$ cat config.mk
export PLATFORM = ihp-sg13g2
export DESIGN_NAME = frame_ram_arbiter
export DESIGN_NICKNAME = d
export VERILOG_FILES = /design/src/rtl/frame_ram_arbiter.sv
export SDC_FILE = /design/constraint.sdc
export NUM_CORES = 1
export LEC_CHECK = 0
export BUFFER_PORTS_ARGS = -buffer_cell sg13g2_buf_2
export CAP_MARGIN = 15
export CORE_UTILIZATION = 25
export DETAILED_ROUTE_END_ITERATION = 16
export PLACE_DENSITY_LB_ADDON = 0.2
export SYNTH_ARGS = -nofsm -noshare
export SYNTH_HDL_FRONTEND = slang
export SYNTH_SLANG_ARGS = --single-unit
$ cat constraint.sdc
create_clock -name clk -period 1.28 [get_ports clk]
set_input_delay 0.192 -clock clk [delete_from_list [all_inputs] [get_ports clk]]
set_output_delay 0.192 -clock clk [all_outputs]
set_load 0.05 [all_outputs]
$ cat src/rtl/frame_ram_arbiter.sv
// Shares the single frame-RAM port between the LCD refresh reader and the drawing writer.
// Reads win by default; the writer is guaranteed a slot after MAX_STREAK contested reads.
module frame_ram_arbiter #(
  parameter int AW         = 10,
  parameter int DW         = 8,
  parameter int RD_LAT     = 1,
  parameter int MAX_STREAK = 4
) (
  input  logic          clk,
  input  logic          rst,
  input  logic          rd_req,
  input  logic [AW-1:0] rd_addr,
  output logic          rd_ack,
  output logic          rd_valid,
  output logic [DW-1:0] rd_data,
  input  logic          wr_req,
  input  logic [AW-1:0] wr_addr,
  input  logic [DW-1:0] wr_data,
  output logic          wr_ack,
  output logic [AW-1:0] ram_addr,
  output logic [DW-1:0] ram_wdata,
  output logic          ram_wren,
  input  logic [DW-1:0] ram_rdata,
  output logic [15:0]   conflict_cnt,
  output logic          busy
);

  logic            grant_rd_s;
  logic            grant_wr_s;
  logic            both_req_s;
  logic [3:0]      streak_r;
  logic [RD_LAT:0] inflight_r;

  assign both_req_s = rd_req & wr_req;
  assign rd_ack     = grant_rd_s;
  assign wr_ack     = grant_wr_s;
  assign rd_valid   = inflight_r[RD_LAT];
  assign rd_data    = ram_rdata;
  assign busy       = |inflight_r;

  // Per-cycle grant decision: reader first unless the writer has waited out its streak.
  always_comb begin
    grant_rd_s = 1'b0;
    grant_wr_s = 1'b0;
    if (rst) begin
      grant_rd_s = 1'b0;
      grant_wr_s = 1'b0;
    end else if (both_req_s) begin
      if (streak_r < 4'(MAX_STREAK)) begin
        grant_rd_s = 1'b1;
      end else begin
        grant_wr_s = 1'b1;
      end
    end else if (rd_req) begin
      grant_rd_s = 1'b1;
    end else if (wr_req) begin
      grant_wr_s = 1'b1;
    end else begin
      grant_rd_s = 1'b0;
      grant_wr_s = 1'b0;
    end
  end

  // Count reads granted while the writer keeps waiting.
  always_ff @(posedge clk) begin
    if (rst) begin
      streak_r <= 4'd0;
    end else if (grant_wr_s || !wr_req) begin
      streak_r <= 4'd0;
    end else if (grant_rd_s) begin
      streak_r <= streak_r + 4'd1;
    end else begin
      streak_r <= streak_r;
    end
  end

  // RAM command registers: the winner's address, write data only on a write.
  always_ff @(posedge clk) begin
    if (rst) begin
      ram_addr  <= {AW{1'b0}};
      ram_wdata <= {DW{1'b0}};
      ram_wren  <= 1'b0;
    end else if (grant_wr_s) begin
      ram_addr  <= wr_addr;
      ram_wdata <= wr_data;
      ram_wren  <= 1'b1;
    end else if (grant_rd_s) begin
      ram_addr  <= rd_addr;
      ram_wren  <= 1'b0;
    end else begin
      ram_wren  <= 1'b0;
    end
  end

  // In-flight read pipeline; a reset flushes every outstanding return.
  always_ff @(posedge clk) begin
    if (rst) begin
      inflight_r <= '0;
    end else begin
      inflight_r <= {inflight_r[RD_LAT-1:0], grant_rd_s};
    end
  end

  // Saturating count of contested cycles.
  always_ff @(posedge clk) begin
    if (rst) begin
      conflict_cnt <= 16'd0;
    end else if (both_req_s && (conflict_cnt != 16'hFFFF)) begin
      conflict_cnt <= conflict_cnt + 16'd1;
    end else begin
      conflict_cnt <= conflict_cnt;
    end
  end

endmodule

# [Yosys cells after proc, flatten, opt, wreduce, memory -nomap -nowiden]
# Cells that the tools add are included.
[word_totals] input_bits=40 output_inout_bits=47 regBits=41 rom_bits=0 latchBits=0 word_cells=29 ramBits=0 memories=0
[op_classes] multipliers=0 n_div=0 muxes=12 shifts=0 addsub=2 reduce_logical=6 eq_ne=1 bitwise=1 n_lt_le_gt_ge=1
[ops] cell="$mux 10" n=2
[ops] cell="$add 16x1->16 const B" n=1
[ops] cell="$ne 16x16->1 const B" n=1
[ops] cell="$mux 1" n=10
[ops] cell="$add 4x1->4 const B" n=1
[ops] cell="$lt 4x3->1 const B" n=1
[ops] cell="$reduce_or 2->1" n=2
[ops] cell="$reduce_bool 2->1" n=1
[ops] cell="$and 1x1->1" n=1
[ops] cell="$logic_and 1x1->1" n=1
[ops] cell="$logic_not 1->1" n=1
[ops] cell="$logic_or 1x1->1" n=1

# [Longest topological paths before layout]
# Gate-level depths: netlist of run 1.
[depth] ltp_word=6 mapped_depth=8 depth_no_buf=4

# [Least setup slack after synthesis of run 1]
# OpenSTA, ideal clock, no wires.
[synth_path] path_type="reg-to-reg" from="reg conflict_cnt[7]" to="reg conflict_cnt[6]" slack_ns=-0.042 arrival_time_ns=1.199 t_required_ns=1.157 stages_incl_launch_ff=5 period_less_slack_ns=1.322 path_cell_list="dfrbpq_1 nand4_1 nor4_2 nor3_1 mux2_2"
[synth_between] elab_chain_cells=2
[synth_lines] element="start: declaration" line_no="24" rtl="output logic [15:0] conflict_cnt,"
[synth_lines] element="start signal: assignment" line_no="109" rtl="conflict_cnt <= conflict_cnt + 16'd1;"
[synth_lines] element="start signal: assignment" line_no="111" rtl="conflict_cnt <= conflict_cnt;"
[synth_lines] element="$ne 16x16->1" line_no="108" rtl="end else if (both_req_s && (conflict_cnt != 16'hFFFF)) begin"
[synth_lines] element="$logic_and 1x1->1" line_no="108"
# Every way passes these cells.
# A chain may end at the register's enable or synchronous reset.

# [Worst setup path after layout of run 1]
[layout_path] from="reg conflict_cnt[7]" to="reg conflict_cnt[12]"
[layout_between] elab_chain_cells=2 word_cells_on_any_way=3
[layout_lines] element="parallel branches: the longest is 2 deep, another holds $add 16x1->16"
# Parallel ways; which one is timed is not known.

==> results of run 1 <==
worst max-delay path, cell delays in order (launching register included):
cell and delay, ps:
dfrbpq_2 220, nand4_1 180, buf_1 140, nor4_1 260, and4_1 220, nor3_1 40
worst max path at each step:
stage,start,endpoint,slack [ps],depth (start not counted)
after detailed placement,wr_req,conflict_cnt[12],80,6
final,conflict_cnt[7],conflict_cnt[12],100,5
after floorplan,conflict_cnt[2],conflict_cnt[12],70,5
after CTS,conflict_cnt[7],conflict_cnt[12],90,5
after global placement,rd_req,conflict_cnt[6],100,6
after global routing,conflict_cnt[7],conflict_cnt[12],6,5
cells by family after synthesis:
logic type,share of synthesized area
AND/OR/NAND/NOR,0.198
buffers and inverters,0.0804
AO/OA/AOI/OAI,0.109
flip-flops,0.536
multiplexers,0.0683
other,0.00388
XOR/XNOR,0.00388
final cells by class:
| class | instances | area, um^2 | share of cell area |
|---|---|---|---|
| inverter | 24 | 131 | 0.0265 |
| clock inverter | 7 | 38.1 | 0.00772 |
| sequential | 41 | 2020 | 0.408 |
| multi-input combinational | 141 | 1420 | 0.288 |
| tie | 42 | 305 | 0.0617 |
| clock buffer | 9 | 131 | 0.0265 |
| timing repair buffer | 98 | 896 | 0.182 |
power breakdown:
group | switching (W) | internal (W) | total, W
Sequential | 0.0000175 | 0.00179 | 0.00180
Combinational | 0.000178 | 0.000103 | 0.000281
Clock | 0.000313 | 0.000275 | 0.000589
placed cells by master (no fill, tap or decap), types with 2 or more instances in the layout:
cell / instances
a21oi_1: 25
and4_1: 3
buf_1: 20
buf_2: 75
buf_4: 9
buf_8: 3
dfrbpq_1: 37
dfrbpq_2: 4
inv_1: 31
mux2_1: 13
nand2_1: 23
nand3_1: 6
nand4_1: 4
nor2_1: 13
nor2b_1: 7
nor3_1: 11
nor4_1: 7
nor4_2: 2
o21ai_1: 20
or2_1: 2
tiehi: 41
per-layer routing:
layer	vias up	part of all wire	GRT usage
Metal1	1023	-	-
Metal2	748	0.53	0.102
Metal3	15	0.46	0.0712
Metal4	0	0.0064	0
Metal5	-	0	0
Yosys cell counts, types with 7 or more instances:
| cell type | instances |
|---|---|
| nor2b_1 | 7 |
| nand2_1 | 23 |
| dfrbpq_1 | 41 |
| nor2_1 | 13 |
| inv_1 | 24 |
| o21ai_1 | 20 |
| nor3_1 | 11 |
| nor4_1 | 7 |
| mux2_1 | 13 |
| buf_1 | 16 |
| a21oi_1 | 25 |
metrics by stage:
step / util / area [um^2]
6_report: 0.335 / 4940
5_1_grt: 0.335 / 4940
4_1_cts: 0.334 / 4930
3_5_place_dp: 0.323 / 4760
3_3_place_gp: 0.323 / 4760
2_1_floorplan: - / 4040
registers in the layout, indices dropped and copies added, names as in the netlist:
signal,flops
streak_r,4
ram_wren,1
inflight_r,2
ram_addr,10
ram_wdata,8
conflict_cnt,16
==> results.py, run 1 <==
metrics = {
    "outcome": {
        "status": "finished, final reports clean",
    },
    "clocking": {
        "ctsResizeCount": 0,
        "h-tree-depth": 3,
        "cts_tree": "built",
        "clk_pin_slew_ps": 40,
        "cts_setup_buffers": 0,
        "numClockSinks": 41,
        "clk_latency_ps": 230,
        "cts_hold_buf": 0,
        "root_buffer": "buf_4",
        "cts_max_path_buffers": 2,
        "cts_made_buffers": 9,
    },
    "placement": {
        "numPortBuffers": 70,
        "gp_congestion": 0.522,
        "place_hpwl_mm": 6.17,
        "dpl.cell_count": 345,
        "pre_cts_ws_ps": 84.8,
    },
    "floorplanning": {
        "coreArea_um2": 14700,
        "rows": 32,
        "pin_count": 87,
        "tapCellCount": 0,
        "die_w_um": 157,
        "dieArea_um2": 24800,
        "start_util": 0.254,
        "die_h_um": 157,
    },
    "run": {
        "cap_viol_max_count": 0,
    },
    "drt": {
        "drtIter0Drc": 31,
        "vias_per_cell": 4.93,
        "via_count": 1786,
        "drt-pass1-iter-count": 4,
        "routed-wl-metal3_mm": 3.57,
        "wl_mm": 7.68,
        "drcViolationCount": 0,
        "wl_per_cell_um": 21.2,
        "drt-metal2-wl_mm": 4.06,
        "drtAntennaViolNets": 0,
        "metal4WireLength_um": 49,
    },
    "yosys": {
        "ys_seq_area_frac": 0.536,
        "synth_cells": 230,
        "synth-main-ff-cell": "dfrbpq_1",
        "yosysWarningCount": 1,
        "synth_top_area_cell": "dfrbpq_1",
        "yosys.area.top_type_share": 0.536,
        "netlist_area_um2": 3740,
        "synthTopCellsByArea": "dfrbpq_1 54%, mux2_1 6.3%, a21oi_1 6.1%",
        "synth.avg_cell_area_um2": 16.3,
        "synth_cell_types": 24,
        "synth.ff_latch_count": 41,
    },
    "grt": {
        "overflow": 0,
        "grt_start_max_net_pins": 9,
        "antenna_found_initial": 0,
        "grt_pass1_wl_mm": 11.7,
        "first_global_vias": 1899,
        "grt_use_total": 0.0424,
    },
    "power_and_ir_drop": {
        "power.leakage_nw": 626,
        "report.power.total_w": 0.00267,
        "ir_drop_uv": 6460,
        "p_per_area_nw_per_um2": 541,
    },
    "cells_and_area": {
        "diodes": 0,
        "final_layout_size_suffix_gt1_frac": 0.262,
        "fillerInstances": 1010,
        "area_growth_pct": 31.8,
        "final_nets": 397,
        "instances_no_fill": 362,
    },
    "worst_setup_path": {
        "timing.rr.end": "conflict_cnt[12]",
        "cp.required_ps": 1390,
        "worstRegToRegCells": 5,
        "cp-end-kind": "flip-flop",
        "crit_type": "reg2reg",
        "crit_arrival_ps": 1280,
        "cp-start-kind": "flip-flop",
        "r2r-start": "conflict_cnt[7]",
        "crit_fanout": 6,
        "reg2reg_slack_ps": 100,
    },
    "timing": {
        "finalWorstSetupSlack_ps": 102,
        "setup_violations": 0,
        "rsz0062_at_grt": "false",
        "final_hold_viol_count": 0,
        "slew_headroom": 0.880,
        "clock.fmax_mhz": 849,
        "final.min_clock_period_ps": 1180,
        "slew_viol_final": 0,
        "fanout_violations": 0,
        "clock_skew_ps": 3.92,
        "fin_tns_setup_ps": 0,
        "post-route-period-util": 0.920,
        "fin_hold_ws_ps": 121,
        "tightest_slew_ps": 301,
    },
    "hold_path": {
        "hold_depth": 3,
        "worstHoldPathType": "in2reg",
        "holdCritStartpoint": "wr_data[6]",
        "min_to": "ram_wdata[6]",
    },
}
Power figures use the tool's default switching activity.
==> inputs of run 2 (changes only) <==
--- a/config.mk
+++ b/config.mk
@@ -10,6 +10,7 @@
 export CORE_UTILIZATION = 25
 export DETAILED_ROUTE_END_ITERATION = 16
 export PLACE_DENSITY_LB_ADDON = 0.2
+export REMOVE_ABC_BUFFERS = 1
 export SYNTH_ARGS = -nofsm -noshare
 export SYNTH_HDL_FRONTEND = slang
 export SYNTH_SLANG_ARGS = --single-unit
==> constraint.sdc (replaced) <==
create_clock -name clk -period 1.5 [get_ports clk]
set_input_delay 0.225 -clock clk [delete_from_list [all_inputs] [get_ports clk]]
set_output_delay 0.225 -clock clk [all_outputs]
set_load 0.05 [all_outputs]
==> run 2 against run 1 <==
Worst hold slack better by 31 ps. Highest routed layer unchanged. Worst setup slack better by 180 ps. Critical endpoint is now conflict_cnt[11]. Critical path depth unchanged. Clock power down 17%.
==> results.py, run 2 (synthesized netlist as in run 1, its figures left out) <==
metrics = {
    "outcome": {
        "status": "finished, final reports clean",
    },
    "clocking": {
        "clk_pin_slew_ps": 50,
        "cts_made_buffers": 9,
        "clk_latency_ps": 230,
        "cts_setup_buffers": 0,
        "root_buffer": "buf_4",
        "ctsResizeCount": 0,
        "cts_tree": "built",
        "h-tree-depth": 3,
        "cts_hold_buf": 0,
        "cts_max_path_buffers": 2,
        "numClockSinks": 41,
    },
    "grt": {
        "grt_start_max_net_pins": 9,
        "first_global_vias": 2005,
        "overflow": 0,
        "antenna_found_initial": 0,
        "grt_pass1_wl_mm": 11.9,
        "grt_use_total": 0.0438,
    },
    "floorplanning": {
        "pin_count": 87,
        "die_w_um": 157,
        "coreArea_um2": 14700,
        "rows": 32,
        "start_util": 0.254,
        "dieArea_um2": 24800,
        "die_h_um": 157,
        "tapCellCount": 0,
    },
    "timing": {
        "final.min_clock_period_ps": 1220,
        "clock.fmax_mhz": 819,
        "slew_viol_final": 0,
        "tightest_slew_ps": 299,
        "final_hold_viol_count": 0,
        "fanout_violations": 0,
        "fin_tns_setup_ps": 0,
        "post-route-period-util": 0.814,
        "rsz0062_at_grt": "false",
        "finalWorstSetupSlack_ps": 279,
        "clock_skew_ps": 5.94,
        "setup_violations": 0,
        "slew_headroom": 0.881,
    },
    "hold_path": {
        "hold_depth": 3,
        "worstHoldPathType": "in2reg",
        "holdCritStartpoint": "wr_data[7]",
        "min_to": "ram_wdata[7]",
    },
    "worst_setup_path": {
        "cp-end-kind": "flip-flop",
        "crit_type": "reg2reg",
        "worstRegToRegCells": 5,
        "r2r-start": "conflict_cnt[3]",
        "slowest_stage": "nand4_1",
        "cp-start-kind": "flip-flop",
        "crit_fanout": 6,
        "max_stage_delay_ps": 270,
        "crit_path_cell_trace": "nand4_1 > buf_1 > or4_2 > nor2_1 > a21oi_1",
        "cp.required_ps": 1610,
        "crit_arrival_ps": 1330,
        "reg2reg_slack_ps": 280,
        "timing.rr.end": "conflict_cnt[11]",
    },
    "cells_and_area": {
        "mostFrequentLayoutCells": "72 x buf_2, 41 x dfrbpq_1, 41 x tiehi",
        "final_nets": 391,
        "area_growth_pct": 29.9,
        "fillerInstances": 1008,
        "final_common_cell": "buf_2",
        "diodes": 0,
        "final_layout_size_suffix_gt1_frac": 0.244,
        "reg_top3": "conflict_cnt x16, ram_addr x10, ram_wdata x8",
        "largest_reg_flops": 16,
        "regMostFlops": "conflict_cnt",
    },
    "power_and_ir_drop": {
        "ir_drop_uv": 4190,
        "p_per_area_nw_per_um2": 465,
        "power.leakage_nw": 630,
    },
    "placement": {
        "numPortBuffers": 70,
        "gp_congestion": 0.545,
        "place_hpwl_mm": 6.14,
        "pre_cts_ws_ps": 236,
    },
    "drt": {
        "wl_per_cell_um": 21.1,
        "drcViolationCount": 0,
        "vias_per_cell": 4.96,
        "drtIter0Drc": 51,
        "drt-pass1-iter-count": 4,
        "via_count": 1764,
        "drtAntennaViolNets": 0,
        "wl_mm": 7.53,
    },
    "run": {
        "cap_viol_max_count": 0,
    },
}
## run 2: layout make-up
type / instances / area (um^2) / area share
sequential: 41 / 2010 / 0.413
multi-input combinational: 141 / 1420 / 0.292
timing repair buffer: 92 / 831 / 0.171
tie: 42 / 305 / 0.0627
clock buffer: 9 / 131 / 0.0269
inverter: 24 / 131 / 0.0269
clock inverter: 7 / 38.1 / 0.00783
## run 2: worst max-delay path: cells and delay by family, from the launching register on
| kind | cells | cell delay (ps) |
|---|---|---|
| flip-flops | 1 | 230 |
| AO/OA/AOI/OAI | 1 | 80 |
| AND/OR/NAND/NOR | 3 | 610 |
| buffers and inverters | 1 | 180 |
## run 2: report_power, final
group          total (W)  switching (W)  internal [W]
Combinational   0.000236       0.000152     0.0000839
Sequential       0.00154      0.0000143       0.00152
Clock           0.000489       0.000255      0.000234
Total            0.00226       0.000421       0.00184
## run 2: worst max path at each step
| stage | endpoint | startpoint |
|---|---|---|
| floorplan | ram_addr[0] | rst |
| global placement | conflict_cnt[6] | wr_req |
| detailed placement | conflict_cnt[6] | wr_req |
| CTS | conflict_cnt[11] | conflict_cnt[3] |
| global route | conflict_cnt[11] | conflict_cnt[3] |
| finish | conflict_cnt[11] | conflict_cnt[3] |
## run 2: routing by layer
layer | wire length [um] | GRT usage | vias up
Metal5 | 0 | 0 | -
Metal4 | 7 | 0 | 0
Metal2 | 3620 | 0.0908 | 750
Metal3 | 3900 | 0.0845 | 4
Metal1 | - | - | 1010
## run 2: metrics by stage
| stage | hold WS (ps) | util | power [W] | area (um^2) | std cells |
|---|---|---|---|---|---|
| global placement | 267 | 0.318 | 0.00179 | 4700 | 340 |
| CTS | 134 | 0.330 | 0.00230 | 4860 | 356 |
| finish | 152 | 0.330 | 0.00226 | 4860 | 356 |
| detailed placement | 268 | 0.318 | 0.00180 | 4700 | 340 |
| global route | 121 | 0.330 | 0.00237 | 4860 | 356 |
| floorplan | 252 | - | 0.00170 | 3860 | 248 |
==> inputs of run 3 (changes only) <==
==> constraint.sdc (replaced) <==
create_clock -name clk -period 1.15 [get_ports clk]
set_input_delay 0.1725 -clock clk [delete_from_list [all_inputs] [get_ports clk]]
set_output_delay 0.1725 -clock clk [all_outputs]
set_load 0.05 [all_outputs]
==> run 3 against run 2 <==
Clock power increased by 30%. Power rose by 31%. Routed wire length up 3.6%. Die area unchanged. Global-route usage fell by 0.073 points. Worst setup slack worse by 220 ps. Sequential share of layout area shrank 1.9 points. Core utilization increased by 1.6 points. Critical path type unchanged.
==> results.py, run 3 (synthesized netlist as in run 1, its figures left out) <==
metrics = {
    "floorplanning": {
        "die_h_um": 157,
        "start_util": 0.254,
        "rows": 32,
        "tapCellCount": 0,
        "coreArea_um2": 14700,
        "pin_count": 87,
        "die_w_um": 157,
        "dieArea_um2": 24800,
    },
    "drt": {
        "wl_mm": 7.80,
        "vias_per_cell": 4.95,
        "drcViolationCount": 0,
        "wl_per_cell_um": 20.9,
        "drt-pass1-iter-count": 4,
        "drtAntennaViolNets": 0,
        "drtIter0Drc": 60,
        "via_count": 1848,
    },
    "power_and_ir_drop": {
        "p_per_area_nw_per_um2": 581,
        "report.power.total_w": 0.00296,
        "ir_drop_uv": 11300,
        "power.leakage_nw": 617,
    },
    "placement": {
        "pre_cts_ws_ps": 5.93,
        "gp_congestion": 0.549,
        "place_hpwl_mm": 6.25,
        "postPlaceCellArea_um2": 4860,
        "numPortBuffers": 70,
    },
    "grt": {
        "grt_start_max_net_pins": 9,
        "grt_pass1_wl_mm": 11.9,
        "overflow": 0,
        "grt_use_total": 0.0431,
        "antenna_found_initial": 0,
        "first_global_vias": 1988,
    },
    "timing": {
        "fanout_violations": 0,
        "slew_headroom": 0.883,
        "slew_viol_final": 0,
        "tightest_slew_ps": 294,
        "fin_hold_ws_ps": 104,
        "final.min_clock_period_ps": 1090,
        "setup_violations": 0,
        "finalWorstSetupSlack_ps": 58.5,
        "post-route-period-util": 0.949,
        "final_hold_viol_count": 0,
        "rsz0062_at_grt": "true",
        "clock.fmax_mhz": 916,
        "clock_skew_ps": 3.43,
    },
    "worst_setup_path": {
        "crit_fanout": 5,
        "crit_arrival_ps": 1180,
        "cp-end-kind": "flip-flop",
        "max_stage_delay_ps": 180,
        "slowest_stage": "dfrbpq_1",
        "reg2reg_slack_ps": 60,
        "crit_type": "reg2reg",
        "cp.required_ps": 1240,
        "cpMostUsedCell": "buf_2",
        "cp-start-kind": "flip-flop",
        "crit_path_cell_trace": "nand4_1 > buf_2 > nor4_2 > buf_2 > a21oi_1 > nor3_1",
    },
    "clocking": {
        "h-tree-depth": 3,
        "cts_max_path_buffers": 2,
        "cts_hold_buf": 0,
        "cts_tree": "built",
        "clk_pin_slew_ps": 40,
        "cts_made_buffers": 9,
        "numClockSinks": 41,
        "root_buffer": "buf_4",
        "clk_latency_ps": 220,
    },
    "run": {
        "cap_viol_max_count": 0,
    },
    "cells_and_area": {
        "final_nets": 408,
        "regMostFlops": "conflict_cnt",
        "diodes": 0,
        "final_common_cell": "buf_2",
        "final_area_um2": 5100,
        "reg_top3": "conflict_cnt x16, ram_addr x10, ram_wdata x8",
        "mostFrequentLayoutCells": "77 x buf_2, 41 x tiehi, 40 x dfrbpq_1",
        "area_growth_pct": 36.1,
        "largest_reg_flops": 16,
        "final_layout_size_suffix_gt1_frac": 0.271,
    },
    "outcome": {
        "status": "finished, final reports clean",
    },
    "hold_path": {
        "worstHoldPathType": "in2reg",
    },
}
==> run 3: layer usage <==
metal   vias up  part of all wire  track usage  wire (um)
Metal3       14              0.51       0.0821       3990
Metal4        0            0.0065            0         51
Metal5        -                 0            0          0
Metal1     1042                 -            -          -
Metal2      792              0.48       0.0906       3760
==> run 3: repair_timing <==
action	in CTS	in global routing
setup endpoints to repair	0	14
resized for setup	0	8
setup buffers	0	2
==> run 3: final timing paths <==
kind / startpoint / end / cells past startpoint
worst max-delay path: conflict_cnt[6] / conflict_cnt[4] / 6
worst min-delay path: wr_data[4] / ram_wdata[4] / 3
worst max register to register: conflict_cnt[6] / conflict_cnt[4] / 6
worst min register to register: inflight_r[0] / inflight_r[1] / 1
==> run 3: worst max-delay path, delay by kind of cell (launching register included) <==
| family | cells | cell delay, ps |
|---|---|---|
| compound gates | 1 | 80 |
| flops | 1 | 180 |
| buf+inv | 2 | 280 |
| simple gates | 3 | 410 |
==> run 3: power by group <==
part / switching [W] / internal (W)
Clock: 0.000328 / 0.000306
Sequential: 0.0000184 / 0.00199
Combinational: 0.000201 / 0.000121
==> run 3: final cells by class <==
type,instances,area [um^2]
tie,42,305
inverter,24,131
timing repair buffer,109,1010
clock buffer,9,131
multi-input combinational,141,1470
sequential,41,2010
fill,1001,9650
clock inverter,7,38.1
==> run 3: per-stage QoR <==
stage / TNS, ps / cells / utilization
6_report: 0 / 373 / 0.346
4_1_cts: 0 / 371 / 0.341
3_5_place_dp: 0 / 355 / 0.329
5_1_grt: -31.5 / 373 / 0.346
2_1_floorplan: -11910 / 248 / -
3_3_place_gp: 0 / 355 / 0.329
